### config.mk
export PLATFORM = ihp-sg13g2
export DESIGN_NAME = store_commit_drainer
export DESIGN_NICKNAME = d
export VERILOG_FILES = /design/src/rtl/store_commit_drainer.sv
export SDC_FILE = /design/constraint.sdc
export NUM_CORES = 1
export LEC_CHECK = 0
export BUFFER_PORTS_ARGS = -buffer_cell sg13g2_buf_4
export CAP_MARGIN = 15
export CORE_MARGIN = 20
export CORE_UTILIZATION = 45
export CTS_CLUSTER_DIAMETER = 100
export DETAILED_ROUTE_END_ITERATION = 16
export PLACE_DENSITY = 0.85
export SKIP_CTS_REPAIR_TIMING = 1
export SLEW_MARGIN = 20
export SYNTH_ARGS = -nofsm -noshare
export SYNTH_HDL_FRONTEND = slang
export SYNTH_SLANG_ARGS = --single-unit
### constraint.sdc
create_clock -name clk -period 1.2 [get_ports clk]
set_input_delay 0.06 -clock clk [delete_from_list [all_inputs] [get_ports clk]]
set_output_delay 0.06 -clock clk [all_outputs]
set_load 0.02 [all_outputs]
### src/rtl/store_commit_drainer.sv
// Drains committed stores from the store-queue head into the L1 D-cache write
// port, one at a time in program order, retrying the same payload after a miss.
module store_commit_drainer #(
  parameter int  ENTRY_NUM    = 16,
  parameter int  COMMIT_WIDTH = 2,
  parameter int  ADDR_W       = 32,
  parameter int  DATA_W       = 64,
  localparam int IDX_W        = $clog2(ENTRY_NUM),
  localparam int CNT_W        = $clog2(ENTRY_NUM) + 1,
  localparam int BE_W         = DATA_W / 8,
  localparam int COMMIT_W     = $clog2(COMMIT_WIDTH) + 1
) (
  input  logic                clk,
  input  logic                rst,
  input  logic [COMMIT_W-1:0] commitStoreNum,
  input  logic [ADDR_W-1:0]   headAddr,
  input  logic [DATA_W-1:0]   headData,
  input  logic [BE_W-1:0]     headBE,
  input  logic                headCondEnabled,
  output logic [IDX_W-1:0]    retiredPtr,
  output logic                releaseHead,
  output logic                cacheWrReq,
  output logic [ADDR_W-1:0]   cacheWrAddr,
  output logic [DATA_W-1:0]   cacheWrData,
  output logic [BE_W-1:0]     cacheWrBE,
  input  logic                cacheWrAck,
  input  logic                cacheWrHit,
  input  logic                cacheRefillDone,
  output logic [CNT_W-1:0]    pendingCount,
  output logic                drained,
  output logic                overflowErr
);

  typedef enum logic [1:0] {
    IDLE      = 2'd0,
    REQ       = 2'd1,
    MISS_WAIT = 2'd2
  } drainStateT;

  localparam logic [CNT_W:0] PEND_CAP = (CNT_W + 1)'(ENTRY_NUM);

  drainStateT     state;
  logic           hasPending;
  logic           condFailRelease;
  logic           writeRelease;
  logic [CNT_W:0] pendingSum;

  // Only stores already counted before this edge may be released; a commit
  // landing this cycle is netted into the counter but cannot pop until next cycle.
  assign hasPending      = (pendingCount != '0);
  assign condFailRelease = (state == IDLE) && hasPending && !headCondEnabled;
  assign writeRelease    = (state == REQ) && hasPending && cacheWrAck && cacheWrHit;
  assign releaseHead     = condFailRelease || writeRelease;
  assign drained         = !hasPending && (state == IDLE);

  assign pendingSum = {1'b0, pendingCount}
                    + (CNT_W + 1)'(commitStoreNum)
                    - (CNT_W + 1)'(releaseHead);

  always_ff @(posedge clk or negedge rst) begin
    if (!rst) begin
      state        <= IDLE;
      retiredPtr   <= '0;
      pendingCount <= '0;
      overflowErr  <= 1'b0;
      cacheWrReq   <= 1'b0;
      cacheWrAddr  <= '0;
      cacheWrData  <= '0;
      cacheWrBE    <= '0;
    end else begin
      // NOTE: non-blocking assignments so every register here samples the
      // pre-edge values of its neighbours, independent of statement order.
      if (releaseHead) begin
        retiredPtr <= retiredPtr + IDX_W'(1);
      end

      if (pendingSum > PEND_CAP) begin
        pendingCount <= PEND_CAP[CNT_W-1:0];
        overflowErr  <= 1'b1;
      end else begin
        pendingCount <= pendingSum[CNT_W-1:0];
      end

      unique case (state)
        IDLE: begin
          if (hasPending && headCondEnabled) begin
            cacheWrAddr <= headAddr;
            cacheWrData <= headData;
            cacheWrBE   <= headBE;
            cacheWrReq  <= 1'b1;
            state       <= REQ;
          end
        end
        REQ: begin
          if (cacheWrAck) begin
            cacheWrReq <= 1'b0;
            state      <= cacheWrHit ? IDLE : MISS_WAIT;
          end
        end
        MISS_WAIT: begin
          // Payload registers are left untouched so the retry reissues the
          // exact captured store without re-reading the queue head.
          if (cacheRefillDone) begin
            cacheWrReq <= 1'b1;
            state      <= REQ;
          end
        end
        default: begin
          cacheWrReq <= 1'b0;
          state      <= IDLE;
        end
      endcase
    end
  end

endmodule

==> impl_results.md, run 1 <==
- PortBufs: 228
- Tmin final: 1240 ps
- WP data arrival: 1180 ps
- Core Footprint: 18,900 um^2
- Die width: 180 um
- Routed WL per cell: 35.5 um
- R2r setup slk: -20 ps
- Required time worst endpoint: 1140 ps
- Setup crit end kind: output pin
- Fmax: 807 MHz
- Reg2reg start: pendingCount[0]
- Cells after Synth: 310
- VDD IR max: 0.0171 V
- Commonest cells in the netlist: 116 x dfrbpq_1, 105 x mux2_1, 8 x o21ai_1, 7 x buf_16, 7 x nor2_1
- Net Switching: 5.57 mW
- Non-Filler Instances: 757
- Layout cell share with drive strength beyond 1: 41.3%
- CTS root buf: buf_8
- CP max stage cell: a221oi_1
- DRT antenna net count: 0
- GRT Util Overall: 8.79%
- Sequential cell area: 5690 um^2
- Largest net degree at the start of global routing: 17
- Most instantiated library cell after synthesis: dfrbpq_1
- Tcrit/Tclk final: 103%
- Main synth FF type: dfrbpq_1
- Post-synthesis xor/xnor area fraction: 1.32%
- Initial drt markers: 282
- Initial core utilization: 46.3%
- Mux cell area share after synthesis: 21.7%
- Clk sinks: 116
- Initial antenna violation count: 0
- CP max FO: 4
- Gr ovfl total: 0
- Failing checks: fanout limit, setup timing
- Setup violations, final: 6
- Startpoint Class: flip-flop
- CTS tree: done
- R2r endpoint: cacheWrAddr[1]
- Synthesized area: 8780 um^2
- Die height: 180 um
- Num tapcells: 0
- Sequential share of power: 40.9%
- Clock-pin slew on the worst setup and hold paths: 20 ps
- Synth area leader: dfrbpq_1
- Drt first pass iters: 4
- Fillers: 543
- IO Pins: 229
- DRC: 0
- Worst-Margin Slew: 269 ps
- Status: finished with violations
- Worst min path class: in2reg
- Leak pwr: 424 nW
- HP Start: commitStoreNum[1]
- Site Rows: 36
- Max-fanout violation count: 1
- Multi-input gate area: 2650 um^2
- Fin util: 82.6%
- RSZ-0062 raised after global routing: yes
- Number of CTS-inserted buffers: 49
- Simple-Gate Fraction of Synth Area: 4.07%
- Worst skew pair latency: 370 ps
- Syn avg cell area: 28.3 um^2
- Main combinational cell family by area after synthesis: multiplexers
- Clk pwr share: 26.0%
- Hold path depth: 4
- First-pass GRT wire length: 30,800 um
- Sequential element share of the synthesized area: 64.7%
- Via count: 4,305
- Final setup margin: -38.5 ps
- CTS max path bufs: 3
- Syn nets: 422
- Yosys reg bits: 116
- Combinational fraction of design power: 33.2%
- Synth warn: 1
- Cell Int Power: 15.9 mW
- Worst-case reg-to-reg path depth: 6
- Slew headroom: 89.3%
- Final Net Count: 859
- WL final: 26,900 um
- Switch share: 25.9%
- CP peak stage delay: 230 ps
- Number of global-route vias before repair: 4,033
- RD Place Congestion: 0.610
- Clock skew: 21.9 ps
- Die ar.: 32,300 um^2
- Critical path type: reg2out
- Slew Viols, Final: 0
- CP Cell Sequence: or2_1 -> a221oi_1 -> buf_2 -> buf_4
- Ranking of synthesized cells by area: dfrbpq_1 65%, mux2_1 22%, buf_16 3.6%
- Via density per instance: 5.69
- Post-DP Area: 12,100 um^2
- Max Cap Viol: 0
- Compound-gate portion of the synthesized area: 2.91%
- H-tree depth: 5
- Pwr dens: 1370 nW/um^2
- Placed cells: 575
- Fin area: 15,600 um^2
- Layout area overhead: 78.2%
- Fin. Hold Viols: 0
- Synth top area share: 64.7%
- Endpoint of the worst hold path: pendingCount[2]
- Number of diodes: 0
- Netlist cell types: 31
- Post-DP HPWL: 17,000 um
[metal layers]
layer   vias up  share of wire, %  track usage, %  wire length [um]
Metal2     2076                58            21.3             15500
Metal3      137                39            14.5             10600
Metal5        -                 0               0                 0
Metal4        0               3.1          0.0850               829
Metal1     2092                 -               -                 -
[registers in the layout (all words and copies together) (netlist names)]
name          flops
cacheWrData      64
cacheWrAddr      32
cacheWrBE         8
pendingCount      5
retiredPtr        4
state             2
overflowErr       1
[layout by cell type (no fill, tap or decap), types with 2 or more instances in the layout]
master and n:
xor2_1 2, inv_1 16, buf_4 232, nand2b_1 3, nand2_1 5, xnor2_1 6, nor2_1 7, dfrbpq_2 3
buf_1 37, dlygate4sd3_1 108, nand3_1 5, buf_8 40, a21o_1 3, a22oi_1 3, a21oi_1 5, buf_16 16
and2_1 5, o21ai_1 8, dfrbpq_1 113, nor3_2 2, a221oi_1 3, mux2_1 105, buf_2 17, or2_1 3
[cells by family (layout without fill, tap and decap cells)]
group | after synthesis | in the layout
muxes | 105 | 105
AOI/OAI and AO/OA | 24 | 24
xor gates and xnor gates | 8 | 8
DFF | 116 | 116
and+or+nand+nor | 38 | 38
buffers and inverters | 19 | 466
[final cells by class]
type | count | area share [%]
clock buffer | 49 | 9.61
sequential | 116 | 36.4
clock inverter | 12 | 0.417
inverter | 4 | 0.139
timing repair buffer | 401 | 36.6
multi-input combinational | 175 | 16.9
[stage by stage]
stage / setup TNS (ps) / setup WS (ps) / total power [mW] / hold WS [ps]
finish: -79.3 / -38.5 / 21.5 / 39.0
global route: -1070 / -93.3 / 22.3 / 46.7
CTS: -1040 / -124 / 21.0 / -126
detailed placement: -916 / -121 / 15.4 / 255
global placement: 0 / 62.8 / 15.2 / 240
floorplan: 0 / 25.1 / 12.2 / 157
[worst max-delay path: cells and delay by family (launching register included)]
family                 cells  cell delay (ps)
AND/OR/NAND/NOR            1              140
buffers and inverters      2              260
flip-flops                 1              190
AO/OA/AOI/OAI              1              230
[how the worst max path moves through the flow]
stage | from | endpoint | slack, ps | depth (start not counted)
2_1_floorplan | state[0] | pendingCount[2] | 30 | 6
3_3_place_gp | pendingCount[1] | cacheWrData[11] | 60 | 6
3_5_place_dp | pendingCount[3] | cacheWrData[26] | -120 | 8
4_1_cts | pendingCount[3] | cacheWrData[30] | -120 | 8
5_1_grt | state[0] | pendingCount[1] | -90 | 6
6_report | state[0] | releaseHead | -40 | 4
[power groups by stage]
stage / registers (mW) / clock network [mW] / logic (mW)
finish: 8.79 / 5.59 / 7.13
global placement: 8.70 / 0 / 6.47
global route: 8.95 / 5.81 / 7.50
CTS: 8.74 / 5.57 / 6.65
floorplan: 9.64 / 0 / 2.56
detailed placement: 8.74 / 0 / 6.62
Power figures use the tool's default switching activity.
==> run 2: changes to the inputs <==
==> constraint.sdc (replaced) <==
create_clock -name clk -period 1.3 [get_ports clk]
set_input_delay 0.195 -clock clk [delete_from_list [all_inputs] [get_ports clk]]
set_output_delay 0.195 -clock clk [all_outputs]
set_load 0.02 [all_outputs]
==> impl_results.md, run 2 (synthesized netlist as in run 1, its figures left out) <==
- Status: finished with violations
- Failing checks: fanout limit, setup timing
- Clock skew: 4.66 ps (-17.2 ps)
- Worst min path class: in2reg
- Via density per instance: 5.45 (-4.1%)
- Die ar.: 32,300 um^2 (unchanged)
- CTS root buf: buf_8
- Hold path depth: 3 (-1)
- Max-fanout violation count: 1 (unchanged)
- Non-Filler Instances: 639 (-16%)
- Multi-input gate area: 2640 um^2 (-0.21%)
- R2r setup slk: 50 ps (+70 ps)
- Setup violations, final: 2 (-4)
- Switch share: 24.8% (-1.1 points)
- Final setup margin: -48.8 ps (-10.4 ps)
- Placed cells: 575 (unchanged)
- Combinational fraction of design power: 31.8% (-1.4 points)
- Slew Viols, Final: 0 (unchanged)
- Worst-case reg-to-reg path depth: 6 (unchanged)
- Required time worst endpoint: 1110 ps (-30 ps)
- Initial core utilization: 46.3% (unchanged)
- Largest net degree at the start of global routing: 17 (unchanged)
- Drt first pass iters: 4 (unchanged)
- Number of global-route vias before repair: 4,004 (-0.72%)
- Num tapcells: 0 (unchanged)
- First-pass GRT wire length: 30,200 um (-2.0%)
- Setup crit end kind: output pin
- Initial drt markers: 182 (-35%)
- Slew headroom: 90.5% (+1.2 points)
- Critical path type: reg2out
- CP max FO: 3 (-1)
- Setup tns final: -77.2 ps (+2.06 ps)
- Clock-pin slew on the worst setup and hold paths: 20 ps (about the same)
- Reg2reg start: state[0]
- Min Hold Slack: 27.0 ps (-12.0 ps)
- DRC: 0 (unchanged)
- Fin. Hold Viols: 0 (unchanged)
- Tcrit/Tclk final: 104%
- VDD IR max: 0.00992 V (-42%)
- Worst-Margin Slew: 239 ps (-29.9 ps)
- Die width: 180 um (unchanged)
- WL final: 21,000 um (-22%)
- Die height: 180 um (unchanged)
- Routed WL per cell: 32.8 um (-7.6%)
- Clk sinks: 116 (unchanged)
- DRT antenna net count: 0 (unchanged)
- Clk pwr share: 26.4% (+0.4 points)
- Tmin final: 1350 ps
- Gr ovfl total: 0 (unchanged)
- Max Cap Viol: 0 (unchanged)
- H-tree depth: 5 (unchanged)
- Initial antenna violation count: 0 (unchanged)
- Largest register FFs: 64 (unchanged)
- Post-DP HPWL: 16,700 um (-1.8%)
- CTS max path bufs: 3 (unchanged)
- Core Footprint: 18,900 um^2 (unchanged)
- Leak pwr: 485 nW (+14%)
- RSZ-0062 raised after global routing: yes
- Sequential share of power: 41.8% (+0.9 points)
- Final Net Count: 741 (-14%)
- IO Pins: 229 (unchanged)
- R2r endpoint: retiredPtr[3]
- Pwr dens: 1400 nW/um^2 (+1.6%)
- CTS tree: done
- GRT Util Overall: 8.56% (-0.23 points)
- Fmax: 741 MHz
- Commonest non-fill, non-tap cell in the layout: buf_4
- PortBufs: 228 (unchanged)
- RD Place Congestion: 0.616 (+1.1%)
- Fillers: 728 (+34%)
- Sequential cell area: 5680 um^2 (about the same)
- Cell Int Power: 14.5 mW (-9.1%)
- Tot Pwr: 19.3 mW (-10%)
- Most frequent cells in the layout: 230 x buf_4, 115 x dfrbpq_1, 105 x mux2_1
- Largest regs: cacheWrData x64, cacheWrAddr x32, cacheWrBE x8
- Site Rows: 36 (unchanged)
- Startpoint Class: flip-flop
- Endpoint of the worst hold path: state[1]
- Number of CTS-inserted buffers: 49 (unchanged)
- HP Start: cacheWrAck
- Worst skew pair latency: 360 ps (about the same)
- WP data arrival: 1150 ps (-30 ps)
- Number of diodes: 0 (unchanged)
- Via count: 3,484 (-19%)
- Layout cell share with drive strength beyond 1: 46.8% (+5.4 points)
- Largest reg by FF count: cacheWrData
- Layout area overhead: 57.2%
- Net Switching: 4.78 mW (-14%)
run 2: cell count changes in the layout (fill, tap and decap cells not counted):
| cell | previous run | this run |
|---|---|---|
| buf_2 | 17 | 6 |
| buf_8 | 40 | 42 |
| buf_4 | 232 | 230 |
| dfrbpq_1 | 113 | 115 |
| dfrbpq_2 | 3 | 1 |
| dlygate4sd3_1 | 108 | 0 |
| buf_1 | 37 | 38 |
| a21oi_2 | 1 | 0 |
| a21oi_1 | 5 | 6 |
run 2: area by class of cell:
class | instances | share of cell area, %
clock inverters | 12 | 0.473
repair buffers | 283 | 28.1
inverters | 4 | 0.158
flip-flops and latches | 116 | 41.2
multi-input cells | 175 | 19.1
clock buffers | 49 | 10.9
run 2: worst max-delay path by stage:
stage,startpoint,end,depth (start not counted)
final,pendingCount[3],releaseHead,5
after global routing,pendingCount[3],releaseHead,5
after CTS,pendingCount[2],releaseHead,5
after detailed placement,pendingCount[2],cacheWrAddr[28],6
after global placement,headCondEnabled,cacheWrData[34],7
after floorplan,pendingCount[2],cacheWrAddr[28],8
run 2: through the flow:
stage / cell area (um^2) / setup WS (ps) / util, %
2_1_floorplan: 8780 / 95.4 / -
4_1_cts: 13800 / -119 / 72.6
6_report: 13800 / -48.8 / 72.8
3_5_place_dp: 12200 / 50.4 / 64.3
5_1_grt: 13800 / -117 / 72.8
3_3_place_gp: 12200 / 82.9 / 64.3
run 2: routing by layer:
layer | vias to the layer above | wire length, um | GRT usage, %
Metal5 | - | 0 | 0
Metal2 | 1595 | 10700 | 20.5
Metal3 | 38 | 10000 | 14.4
Metal4 | 0 | 228 | 0
Metal1 | 1851 | - | -
run 2: power by group through the flow:
stage          logic (mW)  registers (mW)  clock network [mW]
2_1_floorplan        2.36            8.90                   0
3_3_place_gp         6.02            8.03                   0
3_5_place_dp         6.13            8.06                   0
4_1_cts              6.16            8.07                5.13
5_1_grt              6.49            8.22                5.32
6_report             6.13            8.05                5.10
run 2: critical path, cell delays in order (launching register included):
cell,delay [ps]
dfrbpq_2,190
nor4_2,190
buf_2,130
a221oi_1,100
buf_8,110
buf_8,70
==> run 3: changes to the inputs <==
clock period = 1.7 ns   (was 1.3 ns; I/O delays follow)
==> impl_results.md, run 3 (synthesized netlist as in run 1, its figures left out) <==
- Number of CTS-inserted buffers: 49 (unchanged)
- Startpoint Class: flip-flop
- CP Cell Sequence: nand3_1 -> a221oi_1 -> buf_1 -> buf_4
- RD Place Congestion: 0.604 (-2.0%)
- Worst min path class: in2reg
- Core Footprint: 18,900 um^2 (unchanged)
- Leak pwr: 496 nW (+2.4%)
- Number of diodes: 0 (unchanged)
- Pwr dens: 1070 nW/um^2 (-23%)
- Die width: 180 um (unchanged)
- R2r endpoint: cacheWrAddr[15]
- Via density per instance: 5.61 (+3.0%)
- Worst-Margin Slew: 251 ps (+11.6 ps)
- H-tree depth: 5 (unchanged)
- Max-fanout violation count: 1 (unchanged)
- CTS max path bufs: 3 (unchanged)
- Metal3 Usage GRT: 14.9% (+0.50 points)
- Setup violations, final: 0 (-2)
- CP max stage cell: dfrbpq_1
- Via count: 3,520 (+1.0%)
- Worst path top cell family by delay: buffers and inverters
- Max Cap Viol: 0 (unchanged)
- Min Hold Slack: 88.6 ps (+61.6 ps)
- Busiest grt layer: Metal2
- R2r setup slk: 300 ps (+250 ps)
- First-pass GRT wire length: 30,600 um (+1.3%)
- Worst-case reg-to-reg path depth: 6 (unchanged)
- Hold path depth: 2 (-1)
- HP Start: headData[16]
- Cell Int Power: 10.9 mW (-25%)
- Tmin final: 1550 ps
- CP max FO: 8 (+5)
- Clock skew: 3.94 ps (-0.719 ps)
- Num tapcells: 0 (unchanged)
- Sequential share of power: 42.6% (+0.8 points)
- Net Switching: 3.63 mW (-24%)
- Fmax: 644 MHz
- Site Rows: 36 (unchanged)
- Layout cell share with drive strength beyond 1: 45.1% (-1.7 points)
- Die ar.: 32,300 um^2 (unchanged)
- Layout area overhead: 54.2%
- Initial core utilization: 46.3% (unchanged)
- Setup crit end kind: output pin
- Number of global-route vias before repair: 3,963 (-1.0%)
- Critical path type: reg2out
- Required time worst endpoint: 1440 ps (+330 ps)
- Clk pwr share: 26.7% (+0.3 points)
- Fin area: 13,500 um^2 (-1.9%)
- Multi-input gate area: 2630 um^2 (-0.27%)
- RSZ-0062 raised after global routing: no
- Switch share: 24.9% (+0.13 points)
- WP data arrival: 1300 ps (+150 ps)
- Largest net degree at the start of global routing: 17 (unchanged)
- Die height: 180 um (unchanged)
- Post-DP HPWL: 16,900 um (+1.4%)
- Setup tns final: 0 ps (+77.2 ps)
- Initial drt markers: 155 (-15%)
- Largest reg by FF count: cacheWrData
- CP Buf/Inv Count: 2 (-1)
- Initial antenna violation count: 0 (unchanged)
- Commonest non-fill, non-tap cell in the layout: buf_4
- Endpoint of the worst hold path: cacheWrData[16]
- GRT Util Overall: 8.71% (+0.15 points)
- VDD IR max: 0.0102 V (+2.9%)
- Routed WL per cell: 33.9 um (+3.3%)
- CTS root buf: buf_8
- CTS tree: done
- Combinational fraction of design power: 30.6% (-1.2 points)
- Fin. Hold Viols: 0 (unchanged)
- Largest register FFs: 64 (unchanged)
- DRC: 0 (unchanged)
- DRT antenna net count: 0 (unchanged)
- Sequential cell area: 5680 um^2 (about the same)
- Gr ovfl total: 0 (unchanged)
- PortBufs: 228 (unchanged)
- Post-DP Area: 12,000 um^2 (-1.8%)
- GR Util Metal2: 20.5% (+0.028 points)
- Reg2reg start: pendingCount[3]
- Fillers: 734 (+0.82%)
- CP peak stage delay: 220 ps (+30 ps)
- Fin util: 71.5% (-1.4 points)
- Failing checks: fanout limit
- IO Pins: 229 (unchanged)
- Slew headroom: 90.0% (-0.46 points)
- WL final: 21,300 um (+1.3%)
- Clk sinks: 116 (unchanged)
- Worst skew pair latency: 360 ps (about the same)
- Drt first pass iters: 4 (unchanged)
- Slew Viols, Final: 0 (unchanged)
- Placed cells: 566 (-1.6%)
- Most frequent cells in the layout: 228 x buf_4, 116 x dfrbpq_1, 105 x mux2_1
- Status: finished with violations
- Final Net Count: 729 (-1.6%)
- Clock-pin slew on the worst setup and hold paths: 20 ps (about the same)
- Largest regs: cacheWrData x64, cacheWrAddr x32, cacheWrBE x8
- Routing usage on Metal4: 0% (unchanged)
- Non-Filler Instances: 627 (-1.9%)
- Tcrit/Tclk final: 91.3%
run 3: changes by cell type in the layout (fill, tap and decap cells not counted), sizes merged:
cell	before	now
buf	332	320
run 3: how the worst max path moves through the flow:
stage / start / to / slack (ps) / cells after the start
2_1_floorplan: pendingCount[2] / cacheWrAddr[28] / 500 / 8
3_3_place_gp: pendingCount[3] / cacheWrData[34] / 350 / 6
3_5_place_dp: pendingCount[3] / cacheWrData[38] / 300 / 6
4_1_cts: pendingCount[3] / releaseHead / 140 / 4
5_1_grt: state[0] / releaseHead / 60 / 4
6_report: state[0] / releaseHead / 150 / 4
run 3: cell type report:
type,instances,area share (%)
Clock buffer,49,11.1
Clock inverter,12,0.483
Inverter,4,0.161
Multi-Input combinational cell,175,19.5
Sequential cell,116,42.0
Timing Repair Buffer,271,26.8
run 3: metal layers:
layer	vias to the layer above	wire length (um)
Metal1	1832	-
Metal2	1662	10800
Metal3	26	10300
Metal4	0	154
Metal5	-	0
run 3: per-stage QoR:
stage / total power, mW / worst slack (ps)
global route: 15.1 / 58.8
detailed placement: 10.7 / 304
floorplan: 8.61 / 495
finish: 14.5 / 147
global placement: 10.6 / 353
CTS: 14.7 / 137
run 3: power by group through the flow:
stage          clock, mW  combinational, mW  sequential, mW
2_1_floorplan          0               1.80            6.80
3_3_place_gp           0               4.41            6.17
3_5_place_dp           0               4.50            6.20
4_1_cts             3.92               4.53            6.21
5_1_grt             4.07               4.73            6.32
6_report            3.89               4.46            6.20
